## src/rtl/word_align_pkg.sv

```systemverilog
// Shared types and helpers for the word-align gearbox and its window selector.
package word_align_pkg;

  typedef enum logic [1:0] {
    ST_SEARCH = 2'd0,
    ST_VERIFY = 2'd1,
    ST_LOCKED = 2'd2
  } align_state_e;

  localparam logic [31:0] DEFAULT_TRAIN_PAT = 32'h0000_0FC0;

  // Bit width needed to index 'value' items; never returns less than 1.
  function automatic int clog2_safe(input int value);
    int bits;
    bits = 1;
    while ((32'sd1 << bits) < value) bits = bits + 1;
    return bits;
  endfunction

endpackage

```

## src/rtl/word_align_gearbox_if.sv

```systemverilog
// Lane-side bus of the word-align gearbox: deserializer input, aligned output and status.
interface word_align_gearbox_if #(
  parameter int IN_W  = 6,
  parameter int RATIO = 2
);
  localparam int OUT_W = IN_W * RATIO;

  logic [IN_W-1:0]  in_data;
  logic             in_valid;
  logic             align_en;
  logic             realign;
  logic [OUT_W-1:0] data_out;
  logic             data_valid;
  logic             locked;
  logic             search_fail;

  modport master (
    output in_data, in_valid, align_en, realign,
    input  data_out, data_valid, locked, search_fail
  );

  modport slave (
    input  in_data, in_valid, align_en, realign,
    output data_out, data_valid, locked, search_fail
  );
endinterface

```

## src/rtl/barrel_window.sv

```systemverilog
// Selects a W-bit window from a 2W-bit history at a bit offset counted from the MSB,
// and registers it as the output word on each load.
module barrel_window #(
  parameter int W     = 12,
  parameter int OFF_W = 4
) (
  input  logic             clk,
  input  logic             reset,
  input  logic [2*W-1:0]   hist,
  input  logic [OFF_W-1:0] offset,
  input  logic             load,
  output logic [W-1:0]     win,
  output logic [W-1:0]     data_q,
  output logic             valid_q
);

  logic [W-1:0] data_d;
  logic         valid_d;

  always_comb begin
    win     = W'(hist >> (W - int'(offset)));
    valid_d = load;
    if (load) data_d = win;
    else      data_d = data_q;
  end

  always_ff @(posedge clk) begin
    if (reset) begin
      data_q  <= '0;
      valid_q <= 1'b0;
    end else begin
      data_q  <= data_d;
      valid_q <= valid_d;
    end
  end

endmodule

```

## src/rtl/word_align_gearbox.sv

```systemverilog
// Receive gearbox and autonomous word aligner for one LVDS lane.
// Defining ALIGN_DEBUG_EN adds the dbg_offset and dbg_loss_cnt outputs.
module word_align_gearbox
  import word_align_pkg::*;
#(
  parameter int          IN_W      = 6,
  parameter int          RATIO     = 2,
  parameter logic [31:0] TRAIN_PAT = DEFAULT_TRAIN_PAT,
  parameter int          LOCK_CNT  = 16,
  parameter int          ERR_MAX   = 4
) (
  input  logic clk,
  input  logic reset,
  word_align_gearbox_if.slave bus
`ifdef ALIGN_DEBUG_EN
  ,
  output logic [clog2_safe(IN_W*RATIO)-1:0] dbg_offset,
  output logic [7:0]                        dbg_loss_cnt
`endif
);

  localparam int               OUT_W      = IN_W * RATIO;
  localparam int               OFF_W      = clog2_safe(OUT_W);
  localparam int               PH_W       = clog2_safe(RATIO);
  localparam logic [OUT_W-1:0] PAT        = TRAIN_PAT[OUT_W-1:0];
  localparam logic [OFF_W-1:0] LAST_OFF   = OFF_W'(OUT_W - 1);
  localparam logic [PH_W-1:0]  LAST_PH    = PH_W'(RATIO - 1);
  localparam logic [OFF_W:0]   SWEEP_LAST = (OFF_W + 1)'(OUT_W - 1);
  localparam logic [7:0]       LOCK_TGT   = 8'(LOCK_CNT);
  localparam logic [7:0]       ERR_TGT    = 8'(ERR_MAX);

  align_state_e     state_q, state_d;
  logic [PH_W-1:0]  phase_q, phase_d, phase_base_s;
  logic [OUT_W-1:0] cur_q, cur_d, prev_q, prev_d, cur_next_s, win_s;
  logic [OFF_W-1:0] offset_q, offset_d;
  logic [OFF_W:0]   sweep_cnt_q, sweep_cnt_d;
  logic [7:0]       match_cnt_q, match_cnt_d, err_cnt_q, err_cnt_d;
  logic             skip_q, skip_d, search_fail_q, search_fail_d, locked_q, locked_d;
  logic             word_evt_s, step_s;
  logic [2*OUT_W-1:0] hist_s;

  barrel_window #(.W(OUT_W), .OFF_W(OFF_W)) u_window (
    .clk     (clk),
    .reset   (reset),
    .hist    (hist_s),
    .offset  (offset_q),
    .load    (word_evt_s),
    .win     (win_s),
    .data_q  (bus.data_out),
    .valid_q (bus.data_valid)
  );

  always_comb begin
    phase_d       = phase_q;
    cur_d         = cur_q;
    prev_d        = prev_q;
    offset_d      = offset_q;
    skip_d        = skip_q;
    state_d       = state_q;
    match_cnt_d   = match_cnt_q;
    err_cnt_d     = err_cnt_q;
    sweep_cnt_d   = sweep_cnt_q;
    search_fail_d = search_fail_q;
    word_evt_s    = 1'b0;
    step_s        = 1'b0;
    cur_next_s    = OUT_W'({cur_q, bus.in_data});
    hist_s        = {prev_q, cur_next_s};

    // realign restarts the word boundary; a coincident in_data opens the new word
    if (bus.realign) begin
      state_d       = ST_SEARCH;
      match_cnt_d   = 8'd0;
      err_cnt_d     = 8'd0;
      sweep_cnt_d   = '0;
      search_fail_d = 1'b0;
      phase_base_s  = '0;
    end else begin
      phase_base_s  = phase_q;
    end

    if (bus.in_valid) begin
      cur_d = cur_next_s;
      if (phase_base_s == LAST_PH) begin
        phase_d    = '0;
        prev_d     = cur_next_s;
        word_evt_s = 1'b1;
      end else begin
        phase_d    = phase_base_s + PH_W'(1);
      end
    end else begin
      phase_d = phase_base_s;
    end

    // The first word after an offset move straddles the old boundary, so it is not judged
    if (word_evt_s && skip_q) begin
      skip_d = 1'b0;
    end else if (word_evt_s && bus.align_en && !bus.realign) begin
      case (state_q)
        ST_SEARCH: begin
          if (win_s == PAT) begin
            sweep_cnt_d = '0;
            match_cnt_d = 8'd1;
            state_d     = (LOCK_TGT == 8'd1) ? ST_LOCKED : ST_VERIFY;
          end else begin
            step_s = 1'b1;
            if (sweep_cnt_q == SWEEP_LAST) begin
              sweep_cnt_d   = '0;
              search_fail_d = 1'b1;
            end else begin
              sweep_cnt_d   = sweep_cnt_q + (OFF_W + 1)'(1);
            end
          end
        end
        ST_VERIFY: begin
          if (win_s == PAT) begin
            match_cnt_d = match_cnt_q + 8'd1;
            if (match_cnt_q + 8'd1 == LOCK_TGT) state_d = ST_LOCKED;
            else                                state_d = ST_VERIFY;
          end else begin
            state_d     = ST_SEARCH;
            match_cnt_d = 8'd0;
            step_s      = 1'b1;
          end
        end
        ST_LOCKED: begin
          if (win_s == PAT) begin
            err_cnt_d = 8'd0;
          end else if (err_cnt_q + 8'd1 == ERR_TGT) begin
            state_d   = ST_SEARCH;
            err_cnt_d = 8'd0;
            step_s    = 1'b1;
          end else begin
            err_cnt_d = err_cnt_q + 8'd1;
          end
        end
        default: state_d = ST_SEARCH;
      endcase
    end else begin
      skip_d = skip_q;
    end

    if (step_s) begin
      offset_d = (offset_q == LAST_OFF) ? '0 : offset_q + OFF_W'(1);
      skip_d   = 1'b1;
    end else begin
      offset_d = offset_q;
    end

    locked_d = (state_d == ST_LOCKED);
  end

  always_ff @(posedge clk) begin
    if (reset) begin
      state_q       <= ST_SEARCH;
      phase_q       <= '0;
      cur_q         <= '0;
      prev_q        <= '0;
      offset_q      <= '0;
      skip_q        <= 1'b0;
      match_cnt_q   <= 8'd0;
      err_cnt_q     <= 8'd0;
      sweep_cnt_q   <= '0;
      search_fail_q <= 1'b0;
      locked_q      <= 1'b0;
    end else begin
      state_q       <= state_d;
      phase_q       <= phase_d;
      cur_q         <= cur_d;
      prev_q        <= prev_d;
      offset_q      <= offset_d;
      skip_q        <= skip_d;
      match_cnt_q   <= match_cnt_d;
      err_cnt_q     <= err_cnt_d;
      sweep_cnt_q   <= sweep_cnt_d;
      search_fail_q <= search_fail_d;
      locked_q      <= locked_d;
    end
  end

  assign bus.locked      = locked_q;
  assign bus.search_fail = search_fail_q;

`ifdef ALIGN_DEBUG_EN
  logic [7:0] loss_cnt_q, loss_cnt_d;

  // Only error-driven drops out of LOCKED count; realign exits are deliberate
  always_comb begin
    if (state_q == ST_LOCKED && state_d == ST_SEARCH && !bus.realign && loss_cnt_q != 8'hFF)
      loss_cnt_d = loss_cnt_q + 8'd1;
    else
      loss_cnt_d = loss_cnt_q;
  end

  always_ff @(posedge clk) begin
    if (reset) loss_cnt_q <= 8'd0;
    else       loss_cnt_q <= loss_cnt_d;
  end

  assign dbg_offset   = offset_q;
  assign dbg_loss_cnt = loss_cnt_q;
`endif

endmodule

```

## src/flat_wrapper.sv

```systemverilog
// flat-port wrapper written by rule: the top's interface ports become plain ports
module word_align_gearbox_flat import word_align_pkg::*;
#(
  parameter int          IN_W      = 6,
  parameter int          RATIO     = 2,
  parameter logic [31:0] TRAIN_PAT = DEFAULT_TRAIN_PAT,
  parameter int          LOCK_CNT  = 16,
  parameter int          ERR_MAX   = 4
)
  (clk, reset, bus_in_data, bus_in_valid, bus_align_en, bus_realign, bus_data_out, bus_data_valid, bus_locked, bus_search_fail);
  word_align_gearbox_if #(.IN_W(IN_W), .RATIO(RATIO)) bus_i ();
  input  logic clk;
  input  logic reset;
  input wire logic [$bits(bus_i.in_data)-1:0] bus_in_data;
  input wire logic [$bits(bus_i.in_valid)-1:0] bus_in_valid;
  input wire logic [$bits(bus_i.align_en)-1:0] bus_align_en;
  input wire logic [$bits(bus_i.realign)-1:0] bus_realign;
  output wire logic [$bits(bus_i.data_out)-1:0] bus_data_out;
  output wire logic [$bits(bus_i.data_valid)-1:0] bus_data_valid;
  output wire logic [$bits(bus_i.locked)-1:0] bus_locked;
  output wire logic [$bits(bus_i.search_fail)-1:0] bus_search_fail;
  assign bus_i.in_data = bus_in_data;
  assign bus_i.in_valid = bus_in_valid;
  assign bus_i.align_en = bus_align_en;
  assign bus_i.realign = bus_realign;
  assign bus_data_out = bus_i.data_out;
  assign bus_data_valid = bus_i.data_valid;
  assign bus_locked = bus_i.locked;
  assign bus_search_fail = bus_i.search_fail;
  word_align_gearbox #(.IN_W(IN_W), .RATIO(RATIO), .TRAIN_PAT(TRAIN_PAT), .LOCK_CNT(LOCK_CNT), .ERR_MAX(ERR_MAX)) u_core (.clk(clk), .reset(reset), .bus(bus_i));
endmodule
```

## config.mk

```make
export PLATFORM = asap7
export DESIGN_NAME = word_align_gearbox_flat
export DESIGN_NICKNAME = d
export VERILOG_FILES = /design/src/rtl/word_align_pkg.sv /design/src/rtl/word_align_gearbox_if.sv /design/src/rtl/barrel_window.sv /design/src/rtl/word_align_gearbox.sv /design/src/flat_wrapper.sv
export SDC_FILE = /design/constraint.sdc
export NUM_CORES = 1
export LEC_CHECK = 0
export BUFFER_PORTS_ARGS = -buffer_cell BUFx2_ASAP7_75t_R
export CORE_ASPECT_RATIO = 1.25
export CORE_MARGIN = 1
export CORE_UTILIZATION = 45
export CORNER = TC
export DETAILED_ROUTE_END_ITERATION = 8
export GPL_ROUTABILITY_DRIVEN = 0
export GPL_TIMING_DRIVEN = 0
export MAX_ROUTING_LAYER = M5
export PLACE_DENSITY_LB_ADDON = 0.05
export SYNTH_ARGS = -nofsm -noshare
export SYNTH_HDL_FRONTEND = slang
export SYNTH_SLANG_ARGS = --single-unit
```

## constraint.sdc

```tcl
# times in ps, capacitances in fF
create_clock -name clk -period 700 [get_ports clk]
set_clock_uncertainty 5 [all_clocks]
set_input_delay 140 -clock clk [delete_from_list [all_inputs] [get_ports clk]]
set_output_delay 140 -clock clk [all_outputs]
set_load 1 [all_outputs]
```

-- Yosys cells after proc, flatten, opt, wreduce, memory -nomap -nowiden
Cells that the tools add are included.
- bits in read-only memories: 0
- RAM bits: 0
- input bits: 11
- latch bits: 0
- memories: 0
- register bits: 62
- bitwise gates (word level): 0
- mux-type cells: 47
- magnitude comparators: 0
- add/sub/neg operators: 6
- eq/ne operators: 8
- divide/modulo/power cells: 0
- reduce and logical (&&, ||, !) cells: 8
- $mul: 0
- shift operators: 1
- operator list (operator ; count):
    2-to-1 mux 8 bit ; 11
    >> shifter 24 x 32 -> 12 bit ; 1
    2-to-1 mux 5 bit ; 6
    2-to-1 mux 1 bit ; 18
    adder 8 x 1 -> 8 bit (second input constant) ; 2
    2-to-1 mux 2 bit ; 8
    one-hot mux 8 bit (2 select lines) ; 1
    equality test 12 bit (second input constant) ; 1
    equality test 8 x 3 -> 1 bit (second input constant) ; 1
    equality test 8 x 5 -> 1 bit (second input constant) ; 1
    one-hot mux 2 bit (3 select lines) ; 1
    adder 5 x 1 -> 5 bit (second input constant) ; 1
    equality test 5 x 4 -> 1 bit (second input constant) ; 1
    subtractor 4 x 4 -> 5 bit (first input constant) ; 1
    adder 4 x 1 -> 4 bit (second input constant) ; 1
    equality test 2 bit (second input constant) ; 2
    equality test 4 bit (second input constant) ; 1
    2-to-1 mux 4 bit ; 1
    logical AND 1 bit ; 3
    equality test 2 x 1 -> 1 bit (second input constant) ; 1
    logical NOT 2 bit ; 1
    one-hot mux 1 bit (2 select lines) ; 1
    AND reduction 2 bit ; 1
    nonzero test 2 bit ; 1
    other kinds (3) ; 3

-- Longest topological paths before layout
Gate-level depths: netlist of the first run.
- depth in word-level cells: 8
- gate-level depth with buffers: 13

-- Hierarchy
From an unflattened synthesis of the first run, not the netlist that was laid out.
- cell total of the unflattened synthesis: 575
- area, all modules: 66.791 um^2
- by module, submodules not included (module ; area each (um^2) ; cells an instance ; instances):
    word_align_gearbox ; 37.223 ; 304 ; 1
    barrel_window ; 29.568 ; 271 ; 1

-- Least setup slack after synthesis of the first run
OpenSTA, ideal clock, no wires.
- path kind: flip-flop to flip-flop
- from: register u_core.offset_q[2]
- to: register u_core.match_cnt_q[2]
- slack: 259.8 ps
- path buffers: 3
- required time: 675.2 ps
- cell stages (with the launch flop): 13
- arrival: 415.4 ps
- cells stage by stage: DFFHQNx1 -> BUFx4f -> NOR2x2 -> BUFx3 -> OR3x1 -> OA211x2 -> OR3x1 -> AO21x1 -> OR5x1 -> OR5x1 -> BUFx6f -> NOR2x1 -> OA31x2
- word-level cells in the longest chain between the ends: 7
- elaborated cells on any way between the ends: 8
- classes of those cells: 1 x add/sub; 1 x eq/ne; 1 x shift; 5 x mux
- ends and longest elaborated chain (item ; RTL line ; RTL):
    from (decl) ; word_align_gearbox.sv:35 ; logic [OFF_W-1:0] offset_q, offset_d;
    from (signal assigned) ; word_align_gearbox.sv:170 ; offset_q <= offset_d;
    subtractor 4 x 4 -> 5 bit * ; barrel_window.sv:21 ; win = W'(hist >> (W - int'(offset)));
    >> shifter 24 x 32 -> 12 bit * ; barrel_window.sv:21 ;
    equality test 12 bit * ; word_align_gearbox.sv:100, word_align_gearbox.sv:115 ;
    2-to-1 mux 8 bit, on equally long branches ; word_align_gearbox.sv:115, word_align_gearbox.sv:100 ;
    one-hot mux 8 bit (2 select lines) * ; word_align_gearbox.sv:98 ; case (state_q)
    2-to-1 mux 8 bit * ; word_align_gearbox.sv:97 ; end else if (word_evt_s && bus.align_en && !bus.realign) begin
    2-to-1 mux 8 bit * ; word_align_gearbox.sv:95 ; if (word_evt_s && skip_q) begin
    to (signal assigned) ; word_align_gearbox.sv:172 ; match_cnt_q <= match_cnt_d;
    to (decl) ; word_align_gearbox.sv:37 ; logic [7:0] match_cnt_q, match_cnt_d, err_cnt_q, err_cnt_d;
Every way passes the cells marked *; elsewhere a longest branch is shown, timed or not.
A chain may end at the register's enable or synchronous reset.

-- Worst setup path after layout of the first run
- from: register u_core.offset_q[2]
- to: register u_core.match_cnt_q[5]
The elaborated chain is that of the path after synthesis.

==> results.toml, run 1 <==
[cts]
clk_latency_ps = 63
clockRootBuffer = "BUFx4"
post_cts_resized = 0
h-tree-depth = 3
cts_max_path_buffers = 2
tritoncts = "done"
cts-hold-fix-buffers = 0
clk_pin_slew_ps = 23
cts.sinks = 62
cts_setup_buffers = 0
cts_made_buffers = 9

[yosys]
syn-num-nets = 581
synth.avg_cell_area_sq_um = 0.119
synthCells = 570
synth-seq-area-share_pct = 26.6
yosys_warnings = 1
synth_cell_types = 41
netlist_area_sq_um = 68.0
ys_ff_latch = 62

[routing]
viasPerCell = 7.88
wl_m4_um = 118
wire_per_inst_um = 2.49
drt_iter0_drc = 135
wl_m3_mm = 1.00
drtPass1Iterations = 4
drcViolationCount = 0
via_count = 5588
wirelength_mm = 1.77
ant_nets = 0
wl_m2_um = 621

[worst_setup_path]
crit_end = "u_core.match_cnt_q[5]$_SDFF_PP0_"
crit_chain = "BUFx4f, NOR2x2, BUFx3, OR3x1, OA211x2, OR3x1, AO21x1, OR5x1, OR5x1, BUFx6f, AND3x1, OA211x2"
rrSetupSlack_ps = 211
critPathLaunch = "u_core.offset_q[2]$_SDFFE_PP0P_"
r2r_end = "u_core.match_cnt_q[5]$_SDFF_PP0_"
crit_path_start_kind = "flop"
crit_path_end_kind = "flop"
crit_slowest_cell = "DFFHQNx1"
rr_startpoint = "u_core.offset_q[2]$_SDFFE_PP0P_"
path_max_fanout = 10
required_ps = 754
crit_arrival_ps = 543
reg2reg_depth = 12
critical-path-max-stage-delay_ps = 66
crit_type = "reg -> reg"

[power_and_ir_drop]
clkPwrFrac_pct = 43.1
netSwitchingPower_uw = 65.3
switching_share_pct = 24.8
combPwrFrac_pct = 14.5
p_int_uw = 198
cellPowerDensity_nw_per_um2 = 3500
p_seq_share_pct = 42.4
p_leak_uw = 0.0754
irDropWorstVdd_v = 0.00136

[timing]
fin_setup_tns_ps = 0
relSlewSlack_pct = 73.7
drv_slew = 0
rsz0062_at_grt = "false"
period_minus_slack_ps = 489
fin_crit_sh_pct = 69.8
max_slew.worst_pin.slew_ps = 84.3
setup_violations = 0
fmax_mhz = 2050
finalHoldViolCount = 0
fin_ws_ps = 211

[cells_and_area]
diodes = 0
regArea_sq_um = 18.1
utilization_pct = 50.8
fillCellCount = 813
instances_no_fill = 709
final_nets = 615
drive_gt1_share_pct = 38.8
multi_input_area_sq_um = 43.4
syn_to_final_growth_pct = 10.6

[placed_design]
hpwlAfterDp_mm = 1.36
place_inst = 693
io_buffers = 23
place_ws_ps = 190

[hold_path]
hold_class = "reg -> reg"
min_from = "u_core.u_window.data_q[9]$_SDFFE_PP0P_"

[floorplanning]
rows = 50
io_pins = 26
start_util_pct = 45.9
fp.dieH_um = 15.7
dieArea_sq_um = 204
coreArea_sq_um = 148
die_width_um = 13.0

[global_routing]
grt.total_usage_pct = 13.7
first_global_vias = 5096
grt_max_degree = 12
gr-total-overflow = 0
grt_pass1_wl_mm = 2.69

[run]
drv_cap = 0

[run_status]
status = "finished clean"
worst max-delay path, delay by kind of cell (launching register included):
family	cells	cell delay (ps)
simple gates	6	210
compound gates	3	98
flops	1	66
buf+inv	3	98
registers in the layout, summed over array words and instances, names as in the netlist, 2 cells and up:
| name | flops |
|---|---|
| u_core.match_cnt_q | 8 |
| u_core.sweep_cnt_q | 5 |
| u_core.err_cnt_q | 8 |
| u_core.state_q | 2 |
| u_core.cur_q | 6 |
| u_core.offset_q | 4 |
| u_core.u_window.data_q | 12 |
| u_core.prev_q | 12 |
synth_stat cells:
| master | number | share of area [%] |
|---|---|---|
| DFFHQNx1 | 62 | 27 |
| INVx1 | 56 | 3.6 |
| OA211x2 | 54 | 9.3 |
| AO21x1 | 43 | 5.5 |
| NAND2x1 | 42 | 5.4 |
| BUFx2 | 31 | 3.3 |
| OR3x1 | 31 | 4.0 |
| AND2x2 | 29 | 3.7 |
| OA21x2 | 28 | 4.2 |
| AND3x1 | 23 | 3.0 |
| AO221x1 | 20 | 4.3 |
| NOR2x1 | 20 | 2.6 |
| OR4x1 | 15 | 2.3 |
| AND4x1 | 13 | 2.0 |
| OR2x2 | 13 | 1.7 |
| XNOR2x2 | 9 | 2.1 |
| AOI211x1 | 8 | 2.1 |
| BUFx3 | 7 | 0.90 |
| OAI21x1 | 6 | 1.0 |
| AO22x1 | 5 | 0.97 |
| AO32x1 | 5 | 0.86 |
| AOI21x1 | 5 | 0.86 |
| OR5x1 | 5 | 0.86 |
| XOR2x2 | 5 | 1.2 |
| AND5x1 | 4 | 0.69 |
| OA31x2 | 4 | 1.3 |
| OAI22x1 | 4 | 0.86 |
| BUFx4f | 3 | 0.51 |
| BUFx6f | 3 | 0.64 |
| NOR3x1 | 3 | 0.71 |
| INVx2 | 2 | 0.17 |
| OA22x2 | 2 | 0.43 |
| OA33x2 | 2 | 0.43 |
| AO211x2 | 1 | 0.34 |
| AO21x2 | 1 | 0.15 |
| AO22x2 | 1 | 0.21 |
| AOI221x1 | 1 | 0.30 |
| AOI22x1 | 1 | 0.21 |
| BUFx12f | 1 | 0.39 |
| NOR2x2 | 1 | 0.21 |
| XNOR2x1 | 1 | 0.26 |
through the flow:
| step | power (uW) | cell area, sq um | hold WS [ps] |
|---|---|---|---|
| after floorplan | 146 | 68.0 | 51.5 |
| after global placement | 153 | 72.6 | 55.8 |
| after detailed placement | 154 | 72.6 | 55.0 |
| after CTS | 263 | 75.1 | 55.7 |
| after global routing | 269 | 75.1 | 57.1 |
| final | 263 | 75.1 | 55.2 |
per-layer routing:
metal	global-route usage, %	part of all wire, %
M2	21.9	35
M3	24.6	57
M4	1.66	6.7
M5	1.96	1.5
M6	-	0
M7	-	0
worst min path at each step:
| stage | to | slack, ps | cells after the start |
|---|---|---|---|
| after global placement | u_core.u_window.data_q[8]$_SDFFE_PP0P_ | 56 | 1 |
| after detailed placement | u_core.u_window.data_q[8]$_SDFFE_PP0P_ | 55 | 1 |
| final | u_core.u_window.data_q[9]$_SDFFE_PP0P_ | 55 | 1 |
| after floorplan | u_core.u_window.data_q[8]$_SDFFE_PP0P_ | 51 | 1 |
| after CTS | u_core.u_window.data_q[8]$_SDFFE_PP0P_ | 56 | 1 |
| after global routing | u_core.u_window.data_q[8]$_SDFFE_PP0P_ | 57 | 1 |
kinds of logic (layout without fill, tap and decap cells):
kind of cell / Yosys count / in the layout / synth area share (%)
simple gates: 199 / 199 / 27.0
compound gates: 191 / 191 / 33.3
buf+inv: 103 / 142 / 9.55
flops: 62 / 62 / 26.6
xor+xnor: 15 / 15 / 3.56
placed cells by master, fill, tap and decap left out, drive strengths merged, types with 2 or more instances in the layout:
master  count
OA22        2
AO21       44
AND4       13
OR4        15
NOR2       21
OR5         5
AO221      20
OAI21       6
AOI21       5
XOR2        5
AO22        6
OR2        13
OR3        31
AOI211      8
AO32        5
NOR3        3
OA31        4
OA33        2
OAI22       4
NAND2      42
AND3       23
XNOR2      10
AND2       29
AND5        4
DFFHQN     62
OA21       28
BUF        83
OA211      54
INV        59
power groups by stage:
stage / Sequential [uW] / Clock (uW) / Combinational (uW)
floorplan: 115 / 0 / 30.6
global placement: 116 / 0 / 37.6
detailed placement: 116 / 0 / 37.8
CTS: 112 / 114 / 37.9
global route: 112 / 117 / 39.6
finish: 112 / 113 / 38.1
layout make-up:
type,count,area share (%)
multi-input cells,405,57.8
flip-flops and latches,62,24.1
plain buffers,45,5.22
well taps,100,3.88
inverters,58,3.41
clock buffers,15,3.30
repair buffers,23,2.23
clock inverters,1,0.136
No activity file was read; power rests on OpenSTA's default activity.
==> inputs of run 2 (changes only) <==
==> constraint.sdc (replaced) <==
# times in ps, capacitances in fF
create_clock -name clk -period 480 [get_ports clk]
set_clock_uncertainty 5 [all_clocks]
set_input_delay 96 -clock clk [delete_from_list [all_inputs] [get_ports clk]]
set_output_delay 96 -clock clk [all_outputs]
set_load 1 [all_outputs]
==> results.toml, run 2 (synthesis results as in run 1) <==
[timing]
rsz0062_at_grt = "true"
max_slew.worst_pin.slew_ps = 78.6
period_minus_slack_ps = 475
fmax_mhz = 2100
drv_slew = 0
fin_crit_sh_pct = 99.0
fin_setup_tns_ps = 0
relSlewSlack_pct = 75.4
finalHoldViolCount = 0
setup_violations = 0
whs_ps = 50.5

[worst_setup_path]
crit_arrival_ps = 529
r2r_end = "u_core.match_cnt_q[3]$_SDFF_PP0_"
reg2reg_depth = 12
rrSetupSlack_ps = 5
crit_type = "reg -> reg"
crit_path_start_kind = "flop"
path_max_fanout = 10
crit_path_end_kind = "flop"
required_ps = 534
rr_startpoint = "u_core.offset_q[2]$_SDFFE_PP0P_"

[routing]
wire_per_inst_um = 2.49
drcViolationCount = 0
wirelength_mm = 1.79
ant_nets = 0
via_count = 5589
drt_iter0_drc = 131
viasPerCell = 7.81
drtPass1Iterations = 4

[global_routing]
use_m2_pct = 21.9
grt_pass1_wl_mm = 2.69
grt.total_usage_pct = 13.7
grt_max_degree = 12
first_global_vias = 5096
gr-usage-m4_pct = 1.66
top_usage_layer = "M3"
grt_util_m3_pct = 24.6
gr-total-overflow = 0

[run_status]
status = "finished clean"

[floorplanning]
rows = 50
io_pins = 26
die_width_um = 13.0
coreArea_sq_um = 148
dieArea_sq_um = 204
fp.dieH_um = 15.7
start_util_pct = 45.9

[cts]
h-tree-depth = 3
cts_max_path_buffers = 2
tritoncts = "done"
cts.sinks = 62
clockRootBuffer = "BUFx4"
cts-hold-fix-buffers = 0
clk_latency_ps = 63
clk_pin_slew_ps = 22
cts_made_buffers = 9

[cells_and_area]
syn_to_final_growth_pct = 12.6
diodes = 0
final_common_cell = "DFFHQNx1"
fillCellCount = 817
mostFrequentLayoutCells = "62 x DFFHQNx1, 56 x INVx1, 54 x OA211x2"
final_nets = 622
instances_no_fill = 716
drive_gt1_share_pct = 39.9
largestRegisters = "u_core.prev_q: 12 flops, u_core.u_window.data_q: 12 flops"

[hold_path]
hold_class = "in -> reg"
min_from = "reset"
hold_end = "u_core.err_cnt_q[5]$_SDFF_PP0_"
whs_path_depth = 2

[power_and_ir_drop]
cellPowerDensity_nw_per_um2 = 5030
p_leak_uw = 0.0793
irDropWorstVdd_v = 0.00203

[placed_design]
hpwlAfterDp_mm = 1.36
place_inst = 693
io_buffers = 23

[run]
drv_cap = 0
## run 2: changes by cell type in the layout (fill, tap and decap cells not counted), sizes merged
cell,before,now
BUF,83,90
## run 2: worst max path at each step
stage,start,endpoint,slack (ps),cells after the start
finish,u_core.offset_q[2]$_SDFFE_PP0P_,u_core.match_cnt_q[3]$_SDFF_PP0_,5,12
global route,u_core.offset_q[0]$_SDFFE_PP0P_,u_core.match_cnt_q[6]$_SDFF_PP0_,-2,12
CTS,u_core.offset_q[3]$_SDFFE_PP0P_,u_core.match_cnt_q[5]$_SDFF_PP0_,2,12
detailed placement,u_core.offset_q[2]$_SDFFE_PP0P_,u_core.match_cnt_q[2]$_SDFF_PP0_,-6,12
global placement,u_core.offset_q[3]$_SDFFE_PP0P_,u_core.match_cnt_q[2]$_SDFF_PP0_,-6,12
floorplan,u_core.offset_q[2]$_SDFFE_PP0P_,u_core.match_cnt_q[2]$_SDFF_PP0_,40,12
## run 2: worst max-delay path, cell delays in order (launching register included)
cell	delay, ps
DFFHQNx1	66
BUFx6f	27
NOR2x2	15
BUFx6f	25
OR3x1	30
OA211x2	39
OR3x1	30
AO21x2	29
OR5x1	46
OR5x2	74
BUFx4f	32
AND3x1	18
OA211x2	30
## run 2: timing repair
item / CTS / global route
setup buffers: 0 / 5
setup endpoints to repair: 6 / 12
pin swaps: 0 / 12
cloned: 0 / 2
gates resized for setup: 1 / 26
## run 2: layer usage
metal	vias to the layer above	wire length, um
M4	42	94
M6	0	0
M2	3104	651
M1	2160	-
M5	0	28
M7	-	0
M3	283	1010
## run 2: stage by stage
| stage | total power [uW] | area (sq um) | setup slack, ps | utilization, % |
|---|---|---|---|---|
| final | 385 | 76.6 | 4.71 | 51.7 |
| after global routing | 393 | 76.6 | -2.33 | 51.7 |
| after CTS | 384 | 75.2 | 1.84 | 50.8 |
| after detailed placement | 224 | 72.6 | -5.74 | 49.0 |
| after global placement | 224 | 72.6 | -5.53 | 49.0 |
| after floorplan | 212 | 68.0 | 39.8 | - |
## run 2: cell type report
class / instances / area (sq um) / share of cell area [%]
clock buffers: 15 / 2.48 / 3.24
clock inverters: 1 / 0.102 / 0.133
inverters: 58 / 2.57 / 3.35
plain buffers: 45 / 4.46 / 5.83
repair buffers: 30 / 2.35 / 3.07
well taps: 100 / 2.92 / 3.81
multi-input cells: 405 / 43.6 / 57.0
flip-flops and latches: 62 / 18.1 / 23.6
## run 2: power breakdown
part           internal (uW)  switching [uW]
combinational           27.2            29.4
clock                    104            61.5
sequential               158            4.99
==> inputs of run 3 (changes only) <==
--- a/config.mk
+++ b/config.mk
@@ -6,6 +6,9 @@
 export NUM_CORES = 1
 export LEC_CHECK = 0
 export BUFFER_PORTS_ARGS = -buffer_cell BUFx2_ASAP7_75t_R
+export CAP_MARGIN = 0
+export CELL_PAD_IN_SITES_DETAIL_PLACEMENT = 0
+export CELL_PAD_IN_SITES_GLOBAL_PLACEMENT = 1
 export CORE_ASPECT_RATIO = 1.25
 export CORE_MARGIN = 1
 export CORE_UTILIZATION = 45
==> results.toml, run 3 (synthesis results as in run 1) <==
[routing]
ant_nets = 0
viasPerCell = 7.89
drcViolationCount = 0
drt_iter0_drc = 129
via_count = 5745
drtPass1Iterations = 4
wirelength_mm = 1.84
wire_per_inst_um = 2.53

[power_and_ir_drop]
fin_total_pwr_uw = 358
irDropWorstVdd_v = 0.00169
p_leak_uw = 0.0806
cellPowerDensity_nw_per_um2 = 4640

[worst_setup_path]
required_ps = 536
cp_num_cells = 12
critical-path-max-stage-delay_ps = 74
crit_end = "u_core.match_cnt_q[6]$_SDFF_PP0_"
reg2reg_depth = 12
crit_chain = "BUFx6f, NOR2x2, BUFx3, OR4x1, OA211x2, AO21x1, AO32x1, OR5x1, OR5x2, BUFx4f, AND3x1, OA211x2"
rr_startpoint = "u_core.offset_q[2]$_SDFFE_PP0P_"
rrSetupSlack_ps = 2
crit_slowest_cell = "OR5x2"
crit_path_end_kind = "flop"
cp_num_buf_inv = 3
cp_top_family = "simple AND/OR/NAND/NOR gates"
crit_path_start_kind = "flop"
crit_arrival_ps = 534
critPathMostFrequentCell = "OA211x2"
critPathLaunch = "u_core.offset_q[2]$_SDFFE_PP0P_"
crit_type = "reg -> reg"
r2r_end = "u_core.match_cnt_q[6]$_SDFF_PP0_"
path_max_fanout = 7

[placed_design]
place_inst = 693
place_ws_ps = -8.11
io_buffers = 23
dpl_cell_area_sq_um = 72.6
hpwlAfterDp_mm = 1.39

[timing]
drv_slew = 0
setup_violations = 0
fmax_mhz = 2090
max_slew.worst_pin.slew_ps = 80.8
fin_ws_ps = 1.72
finalHoldViolCount = 0
relSlewSlack_pct = 74.8
fin_setup_tns_ps = 0
period_minus_slack_ps = 478
fin_crit_sh_pct = 99.6
rsz0062_at_grt = "true"

[cts]
cts.sinks = 62
h-tree-depth = 3
cts_made_buffers = 9
clockRootBuffer = "BUFx4"
tritoncts = "done"
clk_latency_ps = 64
clk_pin_slew_ps = 23
cts_max_path_buffers = 2

[cells_and_area]
stdcell_area_sq_um = 77.0
final_common_cell = "DFFHQNx1"
mostFrequentLayoutCells = "62 x DFFHQNx1, 56 x INVx1, 54 x OA211x2"
fillCellCount = 852
final_nets = 634
drive_gt1_share_pct = 41.1
syn_to_final_growth_pct = 13.3
diodes = 0
instances_no_fill = 728
largestRegisters = "u_core.prev_q: 12 flops, u_core.u_window.data_q: 12 flops"

[global_routing]
first_global_vias = 5120
grt.total_usage_pct = 14.1
grt_pass1_wl_mm = 2.74
grt_max_degree = 12
gr-total-overflow = 0

[run]
drv_cap = 0

[hold_path]
hold_class = "in -> reg"
min_from = "reset"

[floorplanning]
fp.dieH_um = 15.7
coreArea_sq_um = 148
start_util_pct = 45.9
die_width_um = 13.0
dieArea_sq_um = 204
rows = 50
io_pins = 26

[run_status]
status = "finished clean"
[run 3: metal layers]
| layer | global-route usage (%) | up-vias | wire [um] |
|---|---|---|---|
| M1 | - | 2183 | - |
| M2 | 22.6 | 3196 | 663 |
| M3 | 24.8 | 329 | 1030 |
| M4 | 2.21 | 37 | 112 |
| M5 | 2.34 | 0 | 34 |
| M6 | - | 0 | 0 |
| M7 | - | - | 0 |
[run 3: per-stage QoR]
stage	hold WS, ps	utilization [%]
3_3_place_gp	55.5	49.0
4_1_cts	47.6	50.5
3_5_place_dp	54.3	49.0
6_report	48.4	52.0
5_1_grt	45.7	52.0
2_1_floorplan	51.5	-
[run 3: layout make-up]
class                   instances  area (sq um)  area share (%)
multi-input cells             405          43.6            56.7
flip-flops and latches         62          18.1            23.5
plain buffers                  45          4.34            5.64
repair buffers                 42          3.38            4.39
well taps                     100          2.92            3.79
inverters                      58          2.57            3.33
clock buffers                  13          1.84            2.39
clock inverters                 3         0.248           0.322
[run 3: report_power, final]
part           total (uW)  leakage, uW  internal [uW]  switching, uW
clock                 138      0.00275           76.5           61.5
combinational        56.7       0.0642           27.2           29.4
sequential            163       0.0137            158           5.04
total                 358       0.0806            261           96.0
[run 3: how the worst min path moves through the flow]
stage                                                  end  cells past startpoint  slack (ps)
finish                      u_core.err_cnt_q[5]$_SDFF_PP0_                      2          48
global placement    u_core.u_window.data_q[8]$_SDFFE_PP0P_                      1          55
floorplan           u_core.u_window.data_q[8]$_SDFFE_PP0P_                      1          51
detailed placement  u_core.u_window.data_q[8]$_SDFFE_PP0P_                      1          54
CTS                         u_core.err_cnt_q[5]$_SDFF_PP0_                      2          48
global route                u_core.err_cnt_q[5]$_SDFF_PP0_                      2          46
[run 3: timing repair]
action                     in CTS  in global routing
resized for setup               2                 23
pin swaps                       0                 12
setup buffers                   0                 16
cloned                          0                  3
hold buffers                    0                  0
setup endpoints to repair      10                 13
[run 3: worst register-to-register path, stage by stage, from the launching register on]
cell and delay [ps]:
DFFHQNx1 67, BUFx6f 28, NOR2x2 18, BUFx3 22, OR4x1 34, OA211x2 44
AO21x1 28, AO32x1 33, OR5x1 39, OR5x2 74, BUFx4f 36, AND3x1 19
OA211x2 30
